<file path="src/rtl/dmem_access_ctrl.sv">
// Data-memory access sequencer: CPU load/store handshake to a single-port word RAM.
// Optional alignment checking is enabled by defining DMEM_ALIGN_CHECK_EN.
//
// state | meaning
// IDLE  | waiting for req; request fields latched on acceptance
// RD    | RAM word address presented for read
// MRG   | RAM data valid; extract load field or merge partial store
// WR    | RAM write strobe asserted
// ACK   | one-cycle completion pulse (err qualifies it)
module dmem_access_ctrl #(
  parameter logic [31:0] ADDR_BASE  = 32'h10010000,
  parameter int          DEPTH_LOG2 = 8
) (
  input  logic                  clk,
  input  logic                  rst,
  input  logic                  req,
  input  logic                  we,
  input  logic [1:0]            size,
  input  logic                  sext,
  input  logic [31:0]           addr,
  input  logic [31:0]           wdata,
  output logic                  ack,
  output logic                  err,
  output logic [31:0]           rdata,
  output logic                  busy,
  output logic [DEPTH_LOG2-1:0] mem_addr,
  output logic                  mem_we,
  output logic [31:0]           mem_wdata,
  input  logic [31:0]           mem_rdata
);

  typedef enum logic [2:0] {S_IDLE, S_RD, S_MRG, S_WR, S_ACK} state_t;

  state_t                state_q, state_d;
  logic                  we_q, we_d;
  logic [1:0]            size_q, size_d;
  logic                  sext_q, sext_d;
  logic [31:0]           wdata_q, wdata_d;
  logic [1:0]            lane_q, lane_d;
  logic                  err_q, err_d;
  logic [31:0]           rdata_q, rdata_d;
  logic [DEPTH_LOG2-1:0] mem_addr_q, mem_addr_d;
  logic [31:0]           mem_wdata_q, mem_wdata_d;

  logic [31:0]           off;
  logic                  out_of_range, misalign, bad_req;
  logic [7:0]            ld_byte;
  logic [15:0]           ld_half;
  logic [31:0]           ld_val, merged;

  assign off          = addr - ADDR_BASE;
  assign out_of_range = off >= (32'd4 << DEPTH_LOG2);

`ifdef DMEM_ALIGN_CHECK_EN
  assign misalign = ((size == 2'b01) && off[0]) || ((size == 2'b10) && (off[1:0] != 2'b00));
`else
  assign misalign = 1'b0;
`endif

  assign bad_req = out_of_range || (size == 2'b11) || misalign;

  assign ld_byte = mem_rdata[{lane_q, 3'b000} +: 8];
  assign ld_half = lane_q[1] ? mem_rdata[31:16] : mem_rdata[15:0];

  always_comb begin
    ld_val = mem_rdata;
    case (size_q)
      2'b00:   ld_val = sext_q ? {{24{ld_byte[7]}}, ld_byte} : {24'h0, ld_byte};
      2'b01:   ld_val = sext_q ? {{16{ld_half[15]}}, ld_half} : {16'h0, ld_half};
      default: ld_val = mem_rdata;
    endcase
  end

  // Read-modify-write: only the addressed little-endian lane(s) are replaced.
  always_comb begin
    merged = mem_rdata;
    if (size_q == 2'b00)
      merged[{lane_q, 3'b000} +: 8] = wdata_q[7:0];
    else
      merged[{lane_q[1], 4'b0000} +: 16] = wdata_q[15:0];
  end

  always_comb begin
    state_d     = state_q;
    we_d        = we_q;
    size_d      = size_q;
    sext_d      = sext_q;
    wdata_d     = wdata_q;
    lane_d      = lane_q;
    err_d       = err_q;
    rdata_d     = rdata_q;
    mem_addr_d  = mem_addr_q;
    mem_wdata_d = mem_wdata_q;
    case (state_q)
      S_IDLE: begin
        if (req) begin
          we_d    = we;
          size_d  = size;
          sext_d  = sext;
          wdata_d = wdata;
          lane_d  = off[1:0];
          err_d   = bad_req;
          if (bad_req) begin
            state_d = S_ACK;
          end else if (we && (size == 2'b10)) begin
            mem_addr_d  = off[DEPTH_LOG2+1:2];
            mem_wdata_d = wdata;
            state_d     = S_WR;
          end else begin
            mem_addr_d = off[DEPTH_LOG2+1:2];
            state_d    = S_RD;
          end
        end
      end
      S_RD:  state_d = S_MRG;
      S_MRG: begin
        if (we_q) begin
          mem_wdata_d = merged;
          state_d     = S_WR;
        end else begin
          rdata_d = ld_val;
          state_d = S_ACK;
        end
      end
      S_WR:    state_d = S_ACK;
      S_ACK:   state_d = S_IDLE;
      default: state_d = S_IDLE;
    endcase
  end

  always_ff @(posedge clk) begin
    if (rst) begin
      state_q     <= S_IDLE;
      we_q        <= 1'b0;
      size_q      <= 2'b00;
      sext_q      <= 1'b0;
      wdata_q     <= 32'h0;
      lane_q      <= 2'b00;
      err_q       <= 1'b0;
      rdata_q     <= 32'h0;
      mem_addr_q  <= '0;
      mem_wdata_q <= 32'h0;
    end else begin
      state_q     <= state_d;
      we_q        <= we_d;
      size_q      <= size_d;
      sext_q      <= sext_d;
      wdata_q     <= wdata_d;
      lane_q      <= lane_d;
      err_q       <= err_d;
      rdata_q     <= rdata_d;
      mem_addr_q  <= mem_addr_d;
      mem_wdata_q <= mem_wdata_d;
    end
  end

  assign ack       = (state_q == S_ACK);
  assign err       = ack && err_q;
  assign busy      = (state_q != S_IDLE);
  // Reset during WR must cancel the write in the same cycle.
  assign mem_we    = (state_q == S_WR) && !rst;
  assign rdata     = rdata_q;
  assign mem_addr  = mem_addr_q;
  assign mem_wdata = mem_wdata_q;

endmodule

</file>
<file path="config.mk">
export PLATFORM = ihp-sg13g2
export DESIGN_NAME = dmem_access_ctrl
export DESIGN_NICKNAME = d
export VERILOG_FILES = /design/src/rtl/dmem_access_ctrl.sv
export SDC_FILE = /design/constraint.sdc
export NUM_CORES = 1
export LEC_CHECK = 0
export ABC_CLOCK_PERIOD_IN_PS = 1700
export BUFFER_PORTS_ARGS = -buffer_cell sg13g2_buf_2
export CAP_MARGIN = 20
export CORE_MARGIN = 30
export CORE_UTILIZATION = 55
export CTS_BUF_LIST = sg13g2_buf_4
export DETAILED_ROUTE_END_ITERATION = 8
export PLACE_DENSITY = 0.87
export SLEW_MARGIN = 20
export SYNTH_ARGS = -nofsm -noshare
export SYNTH_HDL_FRONTEND = slang
export SYNTH_SLANG_ARGS = --single-unit
</file>
<file path="constraint.sdc">
create_clock -name clk -period 1.7 [get_ports clk]
set_input_delay 0.255 -clock clk [delete_from_list [all_inputs] [get_ports clk]]
set_output_delay 0.255 -clock clk [all_outputs]
set_load 0.02 [all_outputs]
</file>
After elaboration in Yosys (flattened, before gate mapping):

Cells that the tools add are included.
W data, S select, Z words.

* bits in registers: 98
* bits in latches: 0
* bits in writable memories: 0
* bits in read-only memories: 0
* input port bits: 103
* output and inout bits: 76
* logic and storage cells: 62
* memories kept: 0

* add/subtract/negate cells: 3
* multipliers: 0
* divide/modulo/power cells: 0
* $lt $le $gt $ge: 1
* eq/ne operators: 11
* shift-type cells: 5
* mux-type cells: 17
* bitwise logic cells: 2
* reductions and logical operators: 13

Operators with widths (number)
* $mux W32: 7
* $pmux W32 S2: 2
* $bwmux W32: 2
* $ge A32 B11 Y1 const B: 1
* $shift A16 B7 Y32 const A: 1
* $shift A8 B7 Y32 const A: 1
* $shiftx A16 B7 Y32: 1
* $shiftx A32 B6 Y8: 1
* $shiftx A8 B7 Y32: 1
* $sub A32 B29 Y32 const B: 1
* $mux W16: 1
* $neg A5 Y7: 2
* $pmux W3 S4: 1
* $mux W3: 3
* $ne A2 B2 Y1 const B: 4
* $eq A3 B2 Y1 const B: 2
* $reduce_and A5 Y1: 1
* $eq A2 B2 Y1 const B: 2
* $reduce_and A2 Y1: 2
* $eq A3 B1 Y1 const B: 1
* $eq A3 B3 Y1 const B: 1
* $logic_and A1 B1 Y1: 3
* $logic_not A3 Y1: 1
* $reduce_and A3 Y1: 1
* other kinds (8): 9

Depth between registers and ports, before layout:

Gate-level depths: netlist (run 1).

* depth after elaboration: 6
* depth in mapped cells: 10
* depth with buffers taken out: 6

Worst setup path after synthesis (run 1):

Ideal clock, no wire load.

* path kind: register to register
* start: register state_q[1]
* end: register mem_wdata_q[2], in the netlist mem_wdata[2]
* setup time: 0.122 ns
* arrival: 1.208 ns
* required time: 1.578 ns
* path slack: 0.370 ns
* cell stages (with the launch flop): 11
* buffers on the path: 4
* clock period less this slack: 1.330 ns
* path through: dfrbpq_1 buf_8 nor3_2 inv_1 nor2_1 buf_4 a21oi_1 o21ai_1 buf_8 buf_8 mux2_1

* word-level cells in the longest chain between the ends: 3
* elaborated cells between the ends (all ways): 9
* classes of those cells: eq/ne (5); mux (1); reduce/logical (3)

RTL lines
* from (decl): line 34 `state_t state_q, state_d;`
* from (signal assigned): line 144 `state_q <= state_d;`
* $eq A3 B2 Y1 / $logic_not A3 Y1 (equally long branches): line 94 `case (state_q)`
* $ne A2 B2 Y1 (no source line) / $reduce_bool A2 Y1 (equally long branches)
* $reduce_and A5 Y1 (no source line)
* to (signal assigned): line 153 `mem_wdata_q <= mem_wdata_d;`
* to (decl): line 43 `logic [31:0] mem_wdata_q, mem_wdata_d;`

Parallel ways exist; a longest one is shown, timed or not.
A chain may end at the register's enable or synchronous reset.

Worst setup path in the final report (run 1):

* start: register state_q[2]
* end: register mem_wdata_q[14], in the netlist mem_wdata[14]

The elaborated chain is that of the path after synthesis.

==> results.toml, run 1 <==
[detailed_routing]
final_antenna_net_count = 0
drcViolationCount = 0
drt-initial-drc-count = 488
firstDrtPassIters = 4
wl_metal4_um = 1850
via_per_inst = 5.78
wl_metal2_um = 14300
num_vias = 6130
wl_per_cell_um = 27.5
totalWireLength_um = 29100
metal3_length_um = 12900

[logic_synthesis]
syn_area_sq_um = 11000
ys_types = 30
ys_warn_count = 1
yosysMostFrequentCell = "nand2_1"
synthCells = 734
synth-seq-cells = 98
syn-mean-instance-area_sq_um = 14.9
synthFlopType = "dfrbpq_1"
synth_common_cells = "99 x nand2_1, 98 x dfrbpq_1, 97 x a21oi_1, 63 x inv_1, 55 x o21ai_1"
synth_top_area_frac = 0.438
synth_area_leaders = "dfrbpq_1 44%, mux2_1 8.1%, a21oi_1 8.0%"
yosys.area.top_type = "dfrbpq_1"
seq_area_frac_synth = 0.438

[placed_design]
io_buffer_count = 178
hpwlAfterDp_um = 24700
gp_congestion = 0.610

[die]
tap_cells = 0
initial_core_util = 0.557
num_rows = 37
die-area_sq_um = 40400
die_y_um = 201
die_x_um = 201
io_pins = 179
coreArea_sq_um = 19700

[final_layout]
multiInputGateArea_sq_um = 5180
layout-area-overhead-vs-synth_pct = 24.8
antennaDiodeCount = 0
nets = 1151
fin_util = 0.695
drive_gt1_frac = 0.196
regArea_sq_um = 4800
n_fill_cell = 1002

[sta]
period_minus_slack_ps = 1500
drv_fanout = 1
setup_tns_ps = 0
hold_viol = 0
tightest_slew_ps = 527
drv_slew = 0
max_freq_mhz = 667
fin_worst_skew_ps = 10.0
setup_viol = 0
whs_ps = 126
period_share = 0.882
rsz0062_at_grt = "false"
maxSlewHeadroom = 0.790

[critical_path]
end_kind = "flip-flop"
cp_max_fo = 8
worstSetupPathType = "reg2reg"
slowest_stage = "nand4_1"
required_ps = 1840
startpoint_type = "flip-flop"
reg2regPathDepth = 7
max_stage_delay_ps = 240
crit_arrival_ps = 1640
critical_path.cell_chain = "nor3_2, nand4_1, a21oi_1, o21ai_1, buf_4, buf_1, a221oi_1"

[clock_network]
clock_latency_ps = 300
cts_root_buf = "buf_4"
clock_sinks = 98
clockBufferDepth = 2
post-cts-setup-buffers = 0
clk_pin_slew_ps = 50
cts-buffers-inserted = 17
cts_tree = "done"
cts_hold_buf = 0
cts_resized = 0
h-tree-depth = 4

[grt]
antenna_found_initial = 0
grt_pass1_vias = 6099
grt_pass1_wl_um = 42200
track_usage = 0.0945
grt_max_degree = 17
grt-ovfl-total = 0

[pwr]
powerDensity_nw_per_um2 = 339
pwr-share-clk = 0.200
netSwitchingFraction = 0.187
internal-power_mw = 3.77
switchingPower_uw = 864
ir_worst_vdd_mv = 4.98
combinationalPowerShare = 0.113
p_leak_nw = 437
seqPwrFrac = 0.687

[min_path]
hold-path-cell-count = 3
min_path_type = "in2reg"

[outcome]
status = "finished, violations left"
violations = "max-fanout violations"

[flow_run]
max-cap-violations = 0
-- cell type report --
cell class / instances / area share
Clock buffer: 17 / 0.0181
Sequential cell: 98 / 0.351
Tie cell: 98 / 0.0520
Inverter: 63 / 0.0251
Clock inverter: 14 / 0.00558
Multi-Input combinational cell: 503 / 0.379
Timing Repair Buffer: 267 / 0.169
-- power by group through the flow --
stage	clock (mW)	combinational, mW	sequential (mW)
global route	1.02	0.575	3.18
detailed placement	0	0.511	3.23
finish	0.925	0.525	3.18
floorplan	0	0.318	3.22
CTS	0.943	0.513	3.18
global placement	0	0.501	3.22
-- cells by family after synthesis --
logic type / count (synthesis) / share of synthesized area
and+or+nand+nor: 236 / 0.184
AOI/OAI and AO/OA: 217 / 0.204
buffers and inverters: 132 / 0.0885
DFF: 98 / 0.438
muxes: 50 / 0.0846
other: 1 / 0.000663
-- critical path: cells and delay by family (launching register included) --
family / cells / cell delay (ps)
AO/OA/AOI/OAI: 3 / 470
buffers and inverters: 2 / 260
flip-flops: 1 / 230
AND/OR/NAND/NOR: 2 / 380
-- per-stage QoR --
step	instance area (sq um)	setup slack (ps)	instances	total power, mW
detailed placement	13300	126	1029	3.74
global route	13700	83.3	1060	4.77
CTS	13700	229	1060	4.63
floorplan	11700	370	831	3.54
finish	13700	201	1060	4.63
global placement	13300	190	1029	3.73
-- flip-flops by register name (all words and copies together) (netlist names) --
| name | count |
|---|---|
| rdata | 32 |
| mem_addr | 8 |
| size_q | 2 |
| sext_q | 1 |
| we_q | 1 |
| err_q | 1 |
| state_q | 3 |
| wdata_q | 16 |
| mem_wdata | 32 |
| lane_q | 2 |
-- cells in the final DEF, fill, tap and decap left out, types with 13 or more instances in the layout --
cell,count
a21o_1,18
a21oi_1,97
a221oi_1,30
a22oi_1,16
and2_1,21
buf_1,82
buf_2,181
buf_4,19
dfrbpq_1,98
inv_1,77
mux2_1,49
nand2_1,99
nand2b_1,13
nor2_1,22
nor2b_1,21
nor3_1,17
nor4_1,19
o21ai_1,55
tiehi,98
-- final timing paths --
kind                    to  slack, ps       start
max reg2reg  mem_wdata[14]        200  state_q[2]
min reg2reg         sext_q        300      sext_q
max          mem_wdata[14]        200  state_q[2]
min            mem_addr[5]        130     addr[7]
-- layer usage --
layer	track usage	share of wire	up-vias
Metal5	0	0.000069	-
Metal4	0.00234	0.064	2
Metal3	0.148	0.44	245
Metal2	0.238	0.49	2725
Metal1	-	-	3158
Note: power is estimated with default switching activity, not from simulation.
==> run 2: changes to the inputs <==
GPL_TIMING_DRIVEN = 0   (was not set)
==> results.toml, run 2 (same netlist as run 1, synthesis figures left out) <==
[clock_network]
cts_root_buf = "buf_4"
cts_hold_buf = 0
cts-buffers-inserted = 17
clock_sinks = 98
h-tree-depth = 4
cts_tree = "done"
clockBufferDepth = 2
clock_latency_ps = 300
clk_pin_slew_ps = 60

[critical_path]
end_kind = "flip-flop"
crit_arrival_ps = 1800
worstSetupPathType = "reg2reg"
startpoint_type = "flip-flop"
required_ps = 1870
cp_max_fo = 8

[final_layout]
antennaDiodeCount = 0
drive_gt1_frac = 0.210
layout_common_cells = "193 x buf_2, 100 x buf_1, 99 x nand2_1"
n_fill_cell = 965
layout_commonest_cell = "buf_2"
layout-area-overhead-vs-synth_pct = 28.6
multiInputGateArea_sq_um = 5190
regArea_sq_um = 4800
nets = 1190

[sta]
tightest_slew_ps = 257
period_share = 0.957
period_minus_slack_ps = 1630
setup_slack_ps = 73.3
maxSlewHeadroom = 0.898
drv_fanout = 1
max_freq_mhz = 615
whs_ps = 120
hold_viol = 0
setup_viol = 0
fin_worst_skew_ps = 11.3
setup_tns_ps = 0
drv_slew = 0

[grt]
track_usage = 0.107
grt_pass1_wl_um = 47100
grt_max_degree = 17
grt-ovfl-total = 0
antenna_found_initial = 0
grt_pass1_vias = 6426

[detailed_routing]
final_antenna_net_count = 0
totalWireLength_um = 33100
num_vias = 6713
firstDrtPassIters = 4
drcViolationCount = 0
drt-initial-drc-count = 565
wl_per_cell_um = 30.1
via_per_inst = 6.11

[die]
num_rows = 37
die-area_sq_um = 40400
initial_core_util = 0.557
tap_cells = 0
die_y_um = 201
io_pins = 179
die_x_um = 201
coreArea_sq_um = 19700

[placed_design]
io_buffer_count = 177
hpwlAfterDp_um = 27800
preCtsSetupSlack_ps = -268
gp_congestion = 0.601

[pwr]
p_leak_nw = 424
total_power_mw = 4.70
powerDensity_nw_per_um2 = 334
ir_worst_vdd_mv = 9.44

[outcome]
status = "finished, violations left"
violations = "max-fanout violations"

[flow_run]
max-cap-violations = 0

[min_path]
min_path_type = "in2reg"
[run 2: area by class of cell]
class | instances | area share
clock buffer | 17 | 0.0175
buffer | 69 | 0.0444
inverter | 63 | 0.0243
tie | 98 | 0.0505
timing repair buffer | 237 | 0.149
sequential | 98 | 0.341
multi-input combinational | 503 | 0.368
clock inverter | 14 | 0.00541
[run 2: final timing paths]
| check | to | startpoint | slack [ps] | cells after the start |
|---|---|---|---|---|
| hold reg to reg | sext_q | sext_q | 310 | 2 |
| setup / recovery | mem_wdata[14] | state_q[1] | 70 | 12 |
| hold / removal | mem_addr[2] | addr[4] | 120 | 3 |
| setup reg to reg | mem_wdata[14] | state_q[1] | 70 | 12 |
[run 2: layer usage]
layer | track usage | routed length (um)
Metal4 | 0.00312 | 2660
Metal2 | 0.262 | 15400
Metal3 | 0.173 | 14900
Metal5 | 0 | 69
[run 2: worst max-delay path: stages, from the launching register on]
cell      delay (ps)
dfrbpq_1         190
buf_8             70
buf_2            110
nor3_2           100
buf_2            120
nand4_1           90
buf_2            120
and2_1            80
buf_4             90
buf_4             80
buf_2            120
nor4_1           210
a221oi_1         120
[run 2: report_power, final]
part           internal [mW]  total, mW  switching (mW)
Clock                  0.391      0.941           0.549
Combinational          0.238      0.587           0.349
Sequential              3.15       3.17          0.0197
[run 2: metrics by stage]
| stage | instances | cell area (sq um) | utilization |
|---|---|---|---|
| finish | 1099 | 14100 | 0.716 |
| global route | 1099 | 14100 | 0.716 |
| CTS | 1096 | 14000 | 0.712 |
| detailed placement | 1062 | 13700 | 0.694 |
| global placement | 1008 | 13300 | 0.674 |
| floorplan | 831 | 11700 | - |
[run 2: what timing repair did]
action,4_1_cts,5_1_grt
setup endpoints to repair,36,39
pin swaps,3,2
setup buffers,3,3
resized for setup,5,10
==> run 3: changes to the inputs <==
CORE_ASPECT_RATIO = 1.4   (was not set)
==> results.toml, run 3 (same netlist as run 1, synthesis figures left out) <==
[clock_network]
clockBufferDepth = 2
cts_root_buf = "buf_4"
clock_sinks = 98
h-tree-depth = 4
cts-buffers-inserted = 17
cts_tree = "done"
clock_latency_ps = 310
cts_hold_buf = 0
clk_pin_slew_ps = 50

[critical_path]
startpoint_type = "flip-flop"
worstSetupPathType = "reg2reg"
cp_max_fo = 8
required_ps = 1890
crit_arrival_ps = 1790
rrSetupSlack_ps = 90
end_kind = "flip-flop"

[detailed_routing]
drcViolationCount = 0
totalWireLength_um = 32900
drt-initial-drc-count = 449
wl_per_cell_um = 29.9
wl_metal2_um = 15200
final_antenna_net_count = 0
via_per_inst = 6.00
firstDrtPassIters = 4
num_vias = 6599
metal3_length_um = 14100
wl_metal4_um = 3610

[die]
coreArea_sq_um = 19700
initial_core_util = 0.555
die_x_um = 179
num_rows = 44
io_pins = 179
tap_cells = 0
die-area_sq_um = 40700
die_y_um = 227

[grt]
antenna_found_initial = 0
grt-ovfl-total = 0
grt_pass1_vias = 6328
track_usage = 0.106
grt_max_degree = 17
grt_pass1_wl_um = 46700

[final_layout]
layout_commonest_cell = "buf_2"
drive_gt1_frac = 0.214
n_fill_cell = 991
layout_common_cells = "194 x buf_2, 100 x buf_1, 99 x nand2_1"
antennaDiodeCount = 0
nets = 1191
layout-area-overhead-vs-synth_pct = 28.8
fin_util = 0.716

[sta]
period_minus_slack_ps = 1610
tightest_slew_ps = 263
period_share = 0.944
fin_worst_skew_ps = 11.6
max_freq_mhz = 623
setup_viol = 0
drv_slew = 0
maxSlewHeadroom = 0.895
hold_viol = 0
drv_fanout = 1
whs_ps = 122

[pwr]
p_leak_nw = 417
ir_worst_vdd_mv = 11.7
powerDensity_nw_per_um2 = 333

[placed_design]
hpwlAfterDp_um = 27700
gp_congestion = 0.583
io_buffer_count = 177

[outcome]
violations = "max-fanout violations"
status = "finished, violations left"

[min_path]
min_path_type = "in2reg"

[flow_run]
max-cap-violations = 0
-- run 3: metal layers --
metal   GRT usage  up-vias  share of wire
Metal5          0        -         0.0014
Metal4     0.0110       11           0.11
Metal3      0.160      432           0.43
Metal2      0.264     2922           0.46
Metal1          -     3234              -
-- run 3: worst paths after layout --
kind	endpoint	from	cells after the start
setup / recovery	mem_wdata[5]	state_q[1]	13
hold / removal	mem_addr[6]	addr[8]	3
setup reg to reg	mem_wdata[5]	state_q[1]	13
hold reg to reg	mem_wdata[29]	mem_wdata[29]	2
-- run 3: critical path, stage by stage (launching register included) --
cell,delay [ps]
dfrbpq_1,190
buf_8,80
buf_4,90
nor3_2,120
inv_1,80
nor2_1,80
buf_4,120
buf_2,120
a21oi_1,50
o21ai_1,80
buf_8,130
buf_8,80
buf_4,110
mux2_1,170
-- run 3: report_power, final --
| group | switching, mW | internal (mW) |
|---|---|---|
| clock | 0.535 | 0.391 |
| combinational | 0.354 | 0.239 |
| sequential | 0.0190 | 3.15 |
-- run 3: layout make-up --
type / count / area [sq um] / share of cell area
buffer: 69 / 626 / 0.0444
clock buffer: 17 / 247 / 0.0175
clock inverter: 14 / 76.2 / 0.00540
inverter: 63 / 343 / 0.0243
multi-input combinational: 503 / 5210 / 0.369
sequential: 98 / 4800 / 0.340
tie: 98 / 711 / 0.0504
timing repair buffer: 238 / 2090 / 0.148
-- run 3: through the flow --
step	setup TNS (ps)	total power [mW]	setup slack (ps)	area [sq um]	instances
2_1_floorplan	0	3.54	370	11700	831
3_3_place_gp	0	3.74	98.5	13300	1008
3_5_place_dp	-5380	3.78	-253	13700	1062
4_1_cts	0	4.68	7.59	14000	1097
5_1_grt	-5.79	4.84	-5.79	14100	1100
6_report	0	4.69	94.8	14100	1100
-- run 3: timing repair --
| action | in CTS | in global routing |
|---|---|---|
| setup endpoints to repair | 35 | 56 |
| setup buffers | 4 | 3 |
| pin swaps | 3 | 7 |
| resized for setup | 4 | 18 |
